<file path="config.mk">
export PLATFORM = asap7
export DESIGN_NAME = vga_timing_flat
export DESIGN_NICKNAME = d
export VERILOG_FILES = /design/src/rtl/vga_timing_if.sv /design/src/rtl/vga_timing.sv /design/src/flat_wrapper.sv
export SDC_FILE = /design/constraint.sdc
export NUM_CORES = 1
export LEC_CHECK = 0
export BUFFER_PORTS_ARGS = -buffer_cell BUFx2_ASAP7_75t_R
export CELL_PAD_IN_SITES_DETAIL_PLACEMENT = 0
export CELL_PAD_IN_SITES_GLOBAL_PLACEMENT = 1
export CORE_UTILIZATION = 45
export CORNER = TC
export CTS_BUF_LIST = BUFx8_ASAP7_75t_R BUFx16f_ASAP7_75t_R
export CTS_CLUSTER_DIAMETER = 8
export DETAILED_ROUTE_END_ITERATION = 16
export GPL_TIMING_DRIVEN = 0
export PLACE_DENSITY_LB_ADDON = 0.1
export SYNTH_ARGS = -nofsm -noshare
export SYNTH_HDL_FRONTEND = slang
export SYNTH_SLANG_ARGS = --single-unit
</file>
<file path="constraint.sdc">
# times in ps, capacitances in fF
create_clock -name clk -period 480 [get_ports clk]
set_clock_uncertainty 5 [all_clocks]
set_input_delay 48 -clock clk [delete_from_list [all_inputs] [get_ports clk]]
set_output_delay 48 -clock clk [all_outputs]
set_load 1 [all_outputs]
</file>
<file path="src/rtl/vga_timing_if.sv">
// Raster outputs of vga_timing as seen by the downstream pixel stage.
// master drives the signals (timing generator); slave consumes them (pixel stage).
interface vga_timing_if #(
    parameter int X_W = 10,
    parameter int Y_W = 10,
    parameter int F_W = 5
);
    logic [X_W-1:0] pixel_x;
    logic [Y_W-1:0] pixel_y;
    logic           line_start;
    logic           frame_start;
    logic [F_W-1:0] frame_counter;
    logic           active;
    logic           hsync;
    logic           vsync;

    modport master (
        output pixel_x, pixel_y, line_start, frame_start,
               frame_counter, active, hsync, vsync
    );

    modport slave (
        input pixel_x, pixel_y, line_start, frame_start,
              frame_counter, active, hsync, vsync
    );
endinterface

</file>
<file path="src/rtl/vga_timing.sv">
// Free-running VGA raster generator: zero-latency counters and strobes, plus
// hsync/vsync/active delayed PIPE_DELAY pixel clocks to match the colour pipeline.
module vga_timing #(
    parameter int H_ACTIVE        = 640,
    parameter int H_FRONT_PORCH   = 16,
    parameter int H_SYNC_PULSE    = 96,
    parameter int H_BACK_PORCH    = 48,
    parameter int V_ACTIVE        = 480,
    parameter int V_FRONT_PORCH   = 10,
    parameter int V_SYNC_PULSE    = 2,
    parameter int V_BACK_PORCH    = 33,
    parameter bit SYNC_ACTIVE_LOW = 1'b1,
    parameter int PIPE_DELAY      = 1,
    parameter int FRAME_BITS      = 5
) (
    input  logic         clk,
    input  logic         rst,
    input  logic         ce,
    vga_timing_if.master vga
);
    localparam int H_TOTAL = H_ACTIVE + H_FRONT_PORCH + H_SYNC_PULSE + H_BACK_PORCH;
    localparam int V_TOTAL = V_ACTIVE + V_FRONT_PORCH + V_SYNC_PULSE + V_BACK_PORCH;
    localparam int X_W     = $clog2(H_TOTAL);
    localparam int Y_W     = $clog2(V_TOTAL);

    // Inclusive bounds so every constant fits the counter width even with zero porches.
    localparam logic [X_W-1:0] H_LAST       = X_W'(H_TOTAL - 1);
    localparam logic [X_W-1:0] H_ACT_LAST   = X_W'(H_ACTIVE - 1);
    localparam logic [X_W-1:0] H_SYNC_FIRST = X_W'(H_ACTIVE + H_FRONT_PORCH);
    localparam logic [X_W-1:0] H_SYNC_LAST  = X_W'(H_ACTIVE + H_FRONT_PORCH + H_SYNC_PULSE - 1);
    localparam logic [Y_W-1:0] V_LAST       = Y_W'(V_TOTAL - 1);
    localparam logic [Y_W-1:0] V_ACT_LAST   = Y_W'(V_ACTIVE - 1);
    localparam logic [Y_W-1:0] V_SYNC_FIRST = Y_W'(V_ACTIVE + V_FRONT_PORCH);
    localparam logic [Y_W-1:0] V_SYNC_LAST  = Y_W'(V_ACTIVE + V_FRONT_PORCH + V_SYNC_PULSE - 1);

    if (PIPE_DELAY < 0 || PIPE_DELAY > 4) begin : g_bad_pipe_delay
        $error("vga_timing: PIPE_DELAY must be in 0..4");
    end

    logic [X_W-1:0]        x_q, x_d;
    logic [Y_W-1:0]        y_q, y_d;
    logic [FRAME_BITS-1:0] frame_q, frame_d;

    always_comb begin
        x_d     = x_q;
        y_d     = y_q;
        frame_d = frame_q;
        if (ce) begin
            if (x_q == H_LAST) begin
                x_d = '0;
                if (y_q == V_LAST) begin
                    y_d     = '0;
                    frame_d = frame_q + 1'b1;
                end else begin
                    y_d = y_q + 1'b1;
                end
            end else begin
                x_d = x_q + 1'b1;
            end
        end
    end

    always_ff @(posedge clk) begin
        if (rst) begin
            x_q     <= '0;
            y_q     <= '0;
            frame_q <= '0;
        end else begin
            x_q     <= x_d;
            y_q     <= y_d;
            frame_q <= frame_d;
        end
    end

    logic h_sync_raw, v_sync_raw, active_raw;
    logic hs_lvl, vs_lvl;

    always_comb begin
        h_sync_raw = (x_q >= H_SYNC_FIRST) && (x_q <= H_SYNC_LAST);
        v_sync_raw = (y_q >= V_SYNC_FIRST) && (y_q <= V_SYNC_LAST);
        active_raw = (x_q <= H_ACT_LAST) && (y_q <= V_ACT_LAST);
        hs_lvl     = h_sync_raw ^ SYNC_ACTIVE_LOW;
        vs_lvl     = v_sync_raw ^ SYNC_ACTIVE_LOW;
    end

    assign vga.pixel_x       = x_q;
    assign vga.pixel_y       = y_q;
    assign vga.frame_counter = frame_q;
    assign vga.line_start    = ce && (x_q == '0);
    assign vga.frame_start   = ce && (x_q == '0) && (y_q == '0);

    if (PIPE_DELAY == 0) begin : g_no_pipe
        assign vga.active = active_raw;
        assign vga.hsync  = hs_lvl;
        assign vga.vsync  = vs_lvl;
    end else begin : g_pipe
        // Sync levels are stored already polarity-adjusted, so reset loads the deasserted level.
        logic [PIPE_DELAY-1:0] act_q, act_d;
        logic [PIPE_DELAY-1:0] hs_q, hs_d;
        logic [PIPE_DELAY-1:0] vs_q, vs_d;

        always_comb begin
            act_d = act_q;
            hs_d  = hs_q;
            vs_d  = vs_q;
            if (ce) begin
                act_d[0] = active_raw;
                hs_d[0]  = hs_lvl;
                vs_d[0]  = vs_lvl;
                for (int i = 1; i < PIPE_DELAY; i++) begin
                    act_d[i] = act_q[i-1];
                    hs_d[i]  = hs_q[i-1];
                    vs_d[i]  = vs_q[i-1];
                end
            end
        end

        always_ff @(posedge clk) begin
            if (rst) begin
                act_q <= '0;
                hs_q  <= {PIPE_DELAY{SYNC_ACTIVE_LOW}};
                vs_q  <= {PIPE_DELAY{SYNC_ACTIVE_LOW}};
            end else begin
                act_q <= act_d;
                hs_q  <= hs_d;
                vs_q  <= vs_d;
            end
        end

        assign vga.active = act_q[PIPE_DELAY-1];
        assign vga.hsync  = hs_q[PIPE_DELAY-1];
        assign vga.vsync  = vs_q[PIPE_DELAY-1];
    end
endmodule

</file>
<file path="src/flat_wrapper.sv">
// flat-port wrapper written by rule: the top's interface ports become plain ports
module vga_timing_flat 
#(
    parameter int H_ACTIVE        = 640,
    parameter int H_FRONT_PORCH   = 16,
    parameter int H_SYNC_PULSE    = 96,
    parameter int H_BACK_PORCH    = 48,
    parameter int V_ACTIVE        = 480,
    parameter int V_FRONT_PORCH   = 10,
    parameter int V_SYNC_PULSE    = 2,
    parameter int V_BACK_PORCH    = 33,
    parameter bit SYNC_ACTIVE_LOW = 1'b1,
    parameter int PIPE_DELAY      = 1,
    parameter int FRAME_BITS      = 5
)
  (clk, rst, ce, vga_pixel_x, vga_pixel_y, vga_line_start, vga_frame_start, vga_frame_counter, vga_active, vga_hsync, vga_vsync);
  vga_timing_if #(.X_W(10), .Y_W(10), .F_W(5)) vga_i ();
  input  logic clk;
  input  logic rst;
  input  logic ce;
  output wire logic [$bits(vga_i.pixel_x)-1:0] vga_pixel_x;
  output wire logic [$bits(vga_i.pixel_y)-1:0] vga_pixel_y;
  output wire logic [$bits(vga_i.line_start)-1:0] vga_line_start;
  output wire logic [$bits(vga_i.frame_start)-1:0] vga_frame_start;
  output wire logic [$bits(vga_i.frame_counter)-1:0] vga_frame_counter;
  output wire logic [$bits(vga_i.active)-1:0] vga_active;
  output wire logic [$bits(vga_i.hsync)-1:0] vga_hsync;
  output wire logic [$bits(vga_i.vsync)-1:0] vga_vsync;
  assign vga_pixel_x = vga_i.pixel_x;
  assign vga_pixel_y = vga_i.pixel_y;
  assign vga_line_start = vga_i.line_start;
  assign vga_frame_start = vga_i.frame_start;
  assign vga_frame_counter = vga_i.frame_counter;
  assign vga_active = vga_i.active;
  assign vga_hsync = vga_i.hsync;
  assign vga_vsync = vga_i.vsync;
  vga_timing #(.H_ACTIVE(H_ACTIVE), .H_FRONT_PORCH(H_FRONT_PORCH), .H_SYNC_PULSE(H_SYNC_PULSE), .H_BACK_PORCH(H_BACK_PORCH), .V_ACTIVE(V_ACTIVE), .V_FRONT_PORCH(V_FRONT_PORCH), .V_SYNC_PULSE(V_SYNC_PULSE), .V_BACK_PORCH(V_BACK_PORCH), .SYNC_ACTIVE_LOW(SYNC_ACTIVE_LOW), .PIPE_DELAY(PIPE_DELAY), .FRAME_BITS(FRAME_BITS)) u_core (.clk(clk), .rst(rst), .ce(ce), .vga(vga_i));
endmodule
</file>
# --- Yosys cells after proc, flatten, opt, wreduce, memory -nomap -nowiden ---
# Index checks and enable logic that the tools add are counted.
word_totals:
  inputBits: 3
  elab_cells: 30
  register_bits: 28
  output_inout_bits: 30
op_classes:
  reduce_logical: 9
  bitwise: 2
  n_eq_ne: 2
  add_sub_neg: 3
  muxes: 2
  order_cmp: 6
op_table:
  columns: ["operator", "count"]
  rows:
  - ["$add 10x1->10 const B", 2]
  - ["$eq 10x10->1 const B", 2]
  - ["$le 10x10->1 const B", 2]
  - ["$le 10x9->1 const B", 2]
  - ["$logic_not 10->1", 2]
  - ["$mux 10", 2]
  - ["$ge 10x10->1 const B", 1]
  - ["$ge 10x9->1 const B", 1]
  - ["$add 5x1->5 const B", 1]
  - ["$logic_and 1x1->1", 5]
  - ["$reduce_and 3->1", 1]
  - ["$not 1->1", 2]
  - ["$reduce_and 2->1", 1]

# --- Depth between registers and ports, before layout ---
# Gate-level depths: netlist of run 1.
logic_depth:
  ltp_word: 3
  ltp_mapped: 8
  mapped_depth_nobuf: 5

# --- Least setup slack after synthesis of run 1 ---
# OpenSTA, ideal clock, no wires.
synth_path:
  kind: "register to register"
  from: "register u_core.x_q[3], in the netlist u_core.vga.pixel_x[3]"
  to: "register u_core.y_q[6], in the netlist u_core.vga.pixel_y[6]"
  synth_period_minus_slack_ps: 295.6
  path_buffers: 2
  setup_time_ps: 20.2
  stages_incl_launch_ff: 8
  path_slack_ps: 184.4
  required_time_ps: 454.8
  arrival_time_ps: 270.4
  path_cell_list: "DFFHQNx1 OR2x2 OR5x1 BUFx6f OR4x1 BUFx6f OAI21x1 AND3x2"
synth_via:
  elab_chain_cells: 2
synth_rtl:
  columns: ["element", "line_no", "rtl"]
  rows:
  - ["start: declaration", "vga_timing.sv:40", "logic [X_W-1:0] x_q, x_d;"]
  - ["start signal: assignment", "vga_timing.sv:65", "x_q <= '0;"]
  - ["start signal: assignment", "vga_timing.sv:69", "x_q <= x_d;"]
  - ["$eq 10x10->1", "vga_timing.sv:49", "if (x_q == H_LAST) begin"]
  - ["$reduce_and 2->1 (no source line)", null, null]
  - ["end signal: assignment", "vga_timing.sv:70", "y_q <= y_d;"]
  - ["end: declaration", "vga_timing.sv:41", "logic [Y_W-1:0] y_q, y_d;"]
# Every way passes these cells.
# A chain may end at the register's enable or synchronous reset.

# --- Final worst setup path of run 1 ---
layout_path:
  from: "register u_core.x_q[6], in the netlist u_core.vga.pixel_x[6]"
  to: "output vga_frame_start"
layout_via:
  elab_chain_cells: 3
layout_rtl:
  columns: ["element", "line_no", "rtl"]
  rows:
  - ["$logic_not 10->1", "vga_timing.sv:90", "assign vga.frame_start = ce && (x_q == '0) && (y_q == '0);"]
  - ["$logic_and 1x1->1 (2 in a row)", "vga_timing.sv:90", null]
  - ["end: declaration", "flat_wrapper.sv:24", "output wire logic [$bits(vga_i.frame_start)-1:0] vga_frame_start;"]
# Every way passes these cells.

==> flow_summary.ini, run 1 <==
[cells_and_area]
fin_cells = 258
seqCellArea_um2 = 8.16
antenna_cells = 0
area_delta_synth_final_pct = 20.8
fill_cells = 272
multi_input_area_um2 = 10.9
fin_area_um2 = 25.7
layout.nets = 212
drive_above_1_share_pct = 34.6

[setup_path]
r2r_slack_ps = 175
startpoint_type = flip-flop
crit_buf_inv = 2
crit_path_max_incr_delay_ps = 50
critPathTopFamily = simple AND/OR/NAND/NOR gates
r2r_cells = 7
cp.arrival_ps = 271
reg2reg_from = u_core.vga.pixel_x[3]
end_kind = output pin
cp_cell_sequence = BUFx2 -> AND4x1 -> AND5x1 -> AND5x1 -> BUFx2
cpMaxStageDelayCell = DFFHQNx1
crit_required_ps = 427
critPathKind = flip-flop to output pin
r2r_end = u_core.vga.pixel_y[6]
cp_max_fo = 8

[status]
status = completed

[routing]
totalWireLength_um = 405
drc = 0
first_pass_iters = 3
wl_per_cell_um = 1.57
drt_iter0_markers = 24
via_count = 1578
ant_nets = 0
routed_via_density = 6.12

[floorplan]
die_w_um = 8.87
dieArea_um2 = 78.7
num_io_pins = 33
die_y_um = 8.87
initial_core_util_pct = 46.3
core_um2 = 45.9
std_cell_rows = 25

[timing]
finalCriticalPeriod_ps = 324
slew_viol_final = 0
worst_pin_slew_ps = 60.1
final-setup-viol-count = 0
hold_violations = 0
rsz0062_at_grt = false
fmax_ghz = 3.08
relSlewSlack_pct = 81.2
tns_ps = 0
fin_crit_sh_pct = 67.5

[job]
cap_violations = 0

[clock_tree]
path_clk_slew_ps = 19
cts_buffers = 3
clock_path_buffers = 2
cts_tree = built
postCtsSetupBuffers = 0
cts-root-buf = BUFx8
clock_latency_ps = 47
ctsResizeCount = 0
htreeDepth = 1
cts.sinks = 28
holdBufCountCts = 0

[yosys]
ys.flop_type = DFFHQNx1
ys_types = 23
synthArstFlopShare_pct = 0
synth_seq_cells = 28
syn_nets = 176
yosys_warnings = 1
syn_area_um2 = 21.2
synth_area_per_cell_um2 = 0.123
synth_seq_area_share_pct = 38.4
syn_inst = 173

[placement]
hpwl_um = 319
placed_cell_area_um2 = 25.0
dp_cells = 254
portBuffers = 31
globalplace.congestion = 0.501

[global_routing]
grt_pass1_wl_um = 654
grt.overflow.total = 0
grt_pass1_vias = 1490
grt_usage_pct = 6.61
grt_max_degree = 16

[pwr]
leakagePower_uw = 0.0263
power_density_mw_per_mm2 = 4950
ir_drop_v = 0.00153

[min_path]
worstHoldStart = rst
hold_depth = 2
holdPathEnd = u_core.vga.pixel_x[5]
hp-class = primary input to flip-flop
## power breakdown
group	internal [uW]	leakage, uW	switching [uW]	total, uW
clock network	28.4	0.000955	20.9	49.2
logic	3.56	0.0193	3.69	7.27
registers	69.7	0.00613	0.835	70.6
total	102	0.0263	25.4	127
## how the worst max path moves through the flow
stage / from / endpoint / depth (start not counted)
after floorplan: u_core.vga.pixel_x[3] / u_core.vga.pixel_y[6] / 7
after global placement: ce / u_core.vga.pixel_y[6] / 8
after detailed placement: ce / u_core.vga.pixel_y[6] / 8
after CTS: u_core.vga.pixel_x[8] / vga_frame_start / 5
after global routing: u_core.vga.pixel_x[6] / vga_frame_start / 5
final: u_core.vga.pixel_x[6] / vga_frame_start / 5
## sequential cells by signal (all words and copies together), names as in the netlist
| signal | flops |
|---|---|
| u_core.vga.pixel_y | 10 |
| u_core.vga.hsync | 1 |
| u_core.vga.pixel_x | 10 |
| u_core.vga.frame_counter | 5 |
| u_core.vga.vsync | 1 |
| u_core.vga.active | 1 |
## cells in the mapped netlist, types with 3 or more instances
| master | n | area share (%) |
|---|---|---|
| AND2x2 | 12 | 4.9 |
| AND3x1 | 12 | 4.9 |
| AND3x2 | 3 | 1.4 |
| AND4x1 | 7 | 3.4 |
| AND5x1 | 5 | 2.7 |
| AO21x1 | 4 | 1.6 |
| BUFx2 | 5 | 1.7 |
| BUFx6f | 3 | 2.1 |
| DFFHQNx1 | 28 | 38 |
| INVx1 | 32 | 6.6 |
| NAND2x1 | 8 | 3.3 |
| NOR2x1 | 4 | 1.6 |
| OAI21x1 | 8 | 4.4 |
| OR2x2 | 3 | 1.2 |
| OR3x1 | 12 | 4.9 |
| OR4x1 | 8 | 3.8 |
| OR5x1 | 3 | 1.6 |
| XNOR2x2 | 9 | 6.8 |
## layout make-up
type | instances | area share [%]
Buffer | 8 | 3.13
Clock buffer | 4 | 2.73
Inverter | 32 | 5.45
Multi-Input combinational cell | 105 | 42.4
Sequential cell | 28 | 31.8
Tap cell | 50 | 5.68
Timing Repair Buffer | 31 | 8.81
## through the flow
stage	power, uW	util [%]	hold WS, ps	setup slack (ps)
final	127	55.9	7.63	156
after global routing	130	55.9	8.65	149
after CTS	128	55.9	7.97	155
after detailed placement	80.5	54.3	60.8	169
after global placement	80.5	54.3	60.5	169
after floorplan	78.0	-	37.7	184
## cell usage in the layout (no fill, tap or decap)
cell type and instances:
AND2x2 12, AND3x1 12, AND3x2 3, AND4x1 7
AND5x1 5, AO21x1 4, AO32x1 2, AOI21x1 1
BUFx2 36, BUFx6f 3, BUFx8 4, DFFHQNx1 28
INVx1 32, NAND2x1 8, NOR2x1 4, OA211x2 1
OA21x2 1, OAI21x1 8, OR2x2 3, OR3x1 12
OR4x1 8, OR5x1 3, XNOR2x1 2, XNOR2x2 9
## per-layer routing
metal / vias to the layer above / track usage (%) / routed length, um
M5: 0 / 2.27 / 19
M4: 24 / 2.48 / 26
M7: - / 0 / 0
M3: 83 / 13.2 / 192
M1: 649 / - / -
M2: 822 / 14.2 / 167
M6: 0 / 0 / 0
## kinds of logic after synthesis
| family | count (synthesis) | share of synthesized area (%) |
|---|---|---|
| AND/OR/NAND/NOR | 77 | 34.0 |
| flip-flops | 28 | 38.4 |
| buffers and inverters | 40 | 10.4 |
| AO/OA/AOI/OAI | 17 | 8.72 |
| XOR/XNOR | 11 | 8.44 |
Power figures use the tool's default switching activity.
==> run 2, diff against run 1 <==
ABC_AREA = 1   (was not set)
CORE_UTILIZATION = 44   (was 45)
clock period = 305 ps   (was 480 ps; I/O delays follow)
==> flow_summary.ini, run 2 <==
[timing]
slew_viol_final = 0
fin_crit_sh_pct = 92.1
fmax_ghz = 3.56
finalCriticalPeriod_ps = 281
tns_ps = 0
setup_slack_ps = 24.2
hold_violations = 0
worst_pin_slew_ps = 67.0
relSlewSlack_pct = 79.1
final-setup-viol-count = 0
hold_slack_ps = 10.9
rsz0062_at_grt = false

[pwr]
leakagePower_uw = 0.0273
power_density_mw_per_mm2 = 6700
ir_drop_v = 0.00225
total_power_uw = 207

[floorplan]
num_io_pins = 33
initial_core_util_pct = 45.2
die_w_um = 9.71
die_y_um = 9.71
std_cell_rows = 28
dieArea_um2 = 94.4
core_um2 = 58.0

[yosys]
synth_seq_area_share_pct = 31.2
synth_area_per_cell_um2 = 0.120
synth_seq_cells = 28
synthTopCellsByArea = DFFHQNx1 (31%), NAND2x1 (10%), NOR2x1 (9.4%)
synth_most_common_cell = INVx1
syn_inst = 219
synth_top_cell_area_share_pct = 31.2
synth_common_cells = INVx1 (36), NAND2x1 (31), DFFHQNx1 (28), NOR2x1 (28), AOI21x1 (14)
yosys_warnings = 1
synthArstFlopShare_pct = 0
ys.flop_type = DFFHQNx1
ys_types = 29
syn_nets = 222
yosysTopAreaCell = DFFHQNx1
syn_area_um2 = 26.2

[cells_and_area]
final_common_cell = INVx1
layout.nets = 259
drive_above_1_share_pct = 29.0
area_delta_synth_final_pct = 17.8
fill_cells = 334
final_cell_mix = INVx1 (36), BUFx2 (33), NAND2x1 (31)
antenna_cells = 0

[setup_path]
cp.arrival_ps = 245
crit_required_ps = 270
critPathKind = flip-flop to output pin
startpoint_type = flip-flop
end_kind = output pin
cp_max_fo = 4

[routing]
wl_per_cell_um = 1.45
drc = 0
via_count = 1817
drt_iter0_markers = 16
wl_m3_um = 216
top_layer = M5
wl_m2_um = 196
totalWireLength_um = 450
routed_via_density = 5.84
wl_m4_um = 24
ant_nets = 0
first_pass_iters = 3

[clock_tree]
cts_buffers = 3
postCtsSetupBuffers = 0
cts_tree = built
clock_latency_ps = 47
htreeDepth = 1
clock_path_buffers = 2
cts-root-buf = BUFx8
path_clk_slew_ps = 20
cts.sinks = 28

[global_routing]
grt.overflow.total = 0
grt_pass1_wl_um = 751
grt_usage_pct = 5.97
grt_max_degree = 16
grt_pass1_vias = 1705

[placement]
globalplace.congestion = 0.507
portBuffers = 31
place_ws_ps = 32.4
hpwl_um = 360

[job]
cap_violations = 0

[min_path]
hp-class = primary input to flip-flop

[status]
status = completed
-- run 2: cell count changes in the layout (fill, tap and decap cells not counted), sizes merged, moves of 6 or more --
cell   before  now
NOR2        4   32
NAND2       8   34
AOI21       1   14
OR3        12    0
XNOR2      11    0
AND3       15    5
INV        32   42
NAND3       0    9
NOR3        0    7
OR4         8    2
-- run 2: path summary, 6_finish.rpt --
path / depth (start not counted) / slack, ps / startpoint / end
setup / recovery: 6 / 24 / u_core.vga.pixel_y[0] / vga_frame_start
hold / removal: 3 / 11 / ce / u_core.vga.active
setup reg to reg: 7 / 37 / u_core.vga.pixel_y[0] / u_core.vga.pixel_y[3]
hold reg to reg: 1 / 58 / u_core.vga.pixel_y[4] / u_core.vga.pixel_y[4]
-- run 2: power by group --
part           leakage [uW]  internal [uW]  total (uW)  switching [uW]
clock              0.000955           44.7        79.6            34.9
combinational        0.0202           7.06        16.1            8.99
sequential          0.00614            109         111            1.57
total                0.0273            161         207            45.4
-- run 2: metrics by stage --
stage | area [um2] | cells | util, %
4_1_cts | 30.9 | 311 | 53.2
2_1_floorplan | 26.2 | 219 | -
3_5_place_dp | 30.1 | 306 | 51.9
6_report | 30.9 | 311 | 53.2
3_3_place_gp | 30.1 | 306 | 51.9
5_1_grt | 30.9 | 311 | 53.2
-- run 2: routing by layer --
layer,GRT usage (%),vias to the layer above
M7,0,-
M6,0,0
M5,1.50,0
M4,2.02,22
M3,11.7,78
M2,13.7,965
M1,-,752
-- run 2: cell type report --
type | count | area [um2] | share of cell area, %
multi-input combinational | 144 | 15.4 | 50.0
sequential | 28 | 8.16 | 26.5
timing repair buffer | 32 | 2.33 | 7.56
inverter | 42 | 2.04 | 6.62
tap | 56 | 1.63 | 5.29
clock buffer | 4 | 0.700 | 2.27
buffer | 5 | 0.539 | 1.75
-- run 2: logic make-up (layout without fill, tap and decap cells) --
family	after synthesis	in the layout	synth area share [%]
flip-flops	28	28	31.2
AND/OR/NAND/NOR	101	101	40.5
XOR/XNOR	2	2	1.22
buffers and inverters	47	83	9.86
AO/OA/AOI/OAI	41	41	17.2
-- run 2: timing repair --
item | CTS | global route
hold buffers | 1 | 0
resized for setup | 0 | 0
endpoints found under the hold margin | 1 | 0
-- run 2: worst max-delay path: stages, from the launching register on --
cell and delay [ps]:
DFFHQNx1 69, NAND2x1 30, NOR2x1 15, NAND2x1 22, NOR3x1 17, AND2x2 24
BUFx2 19
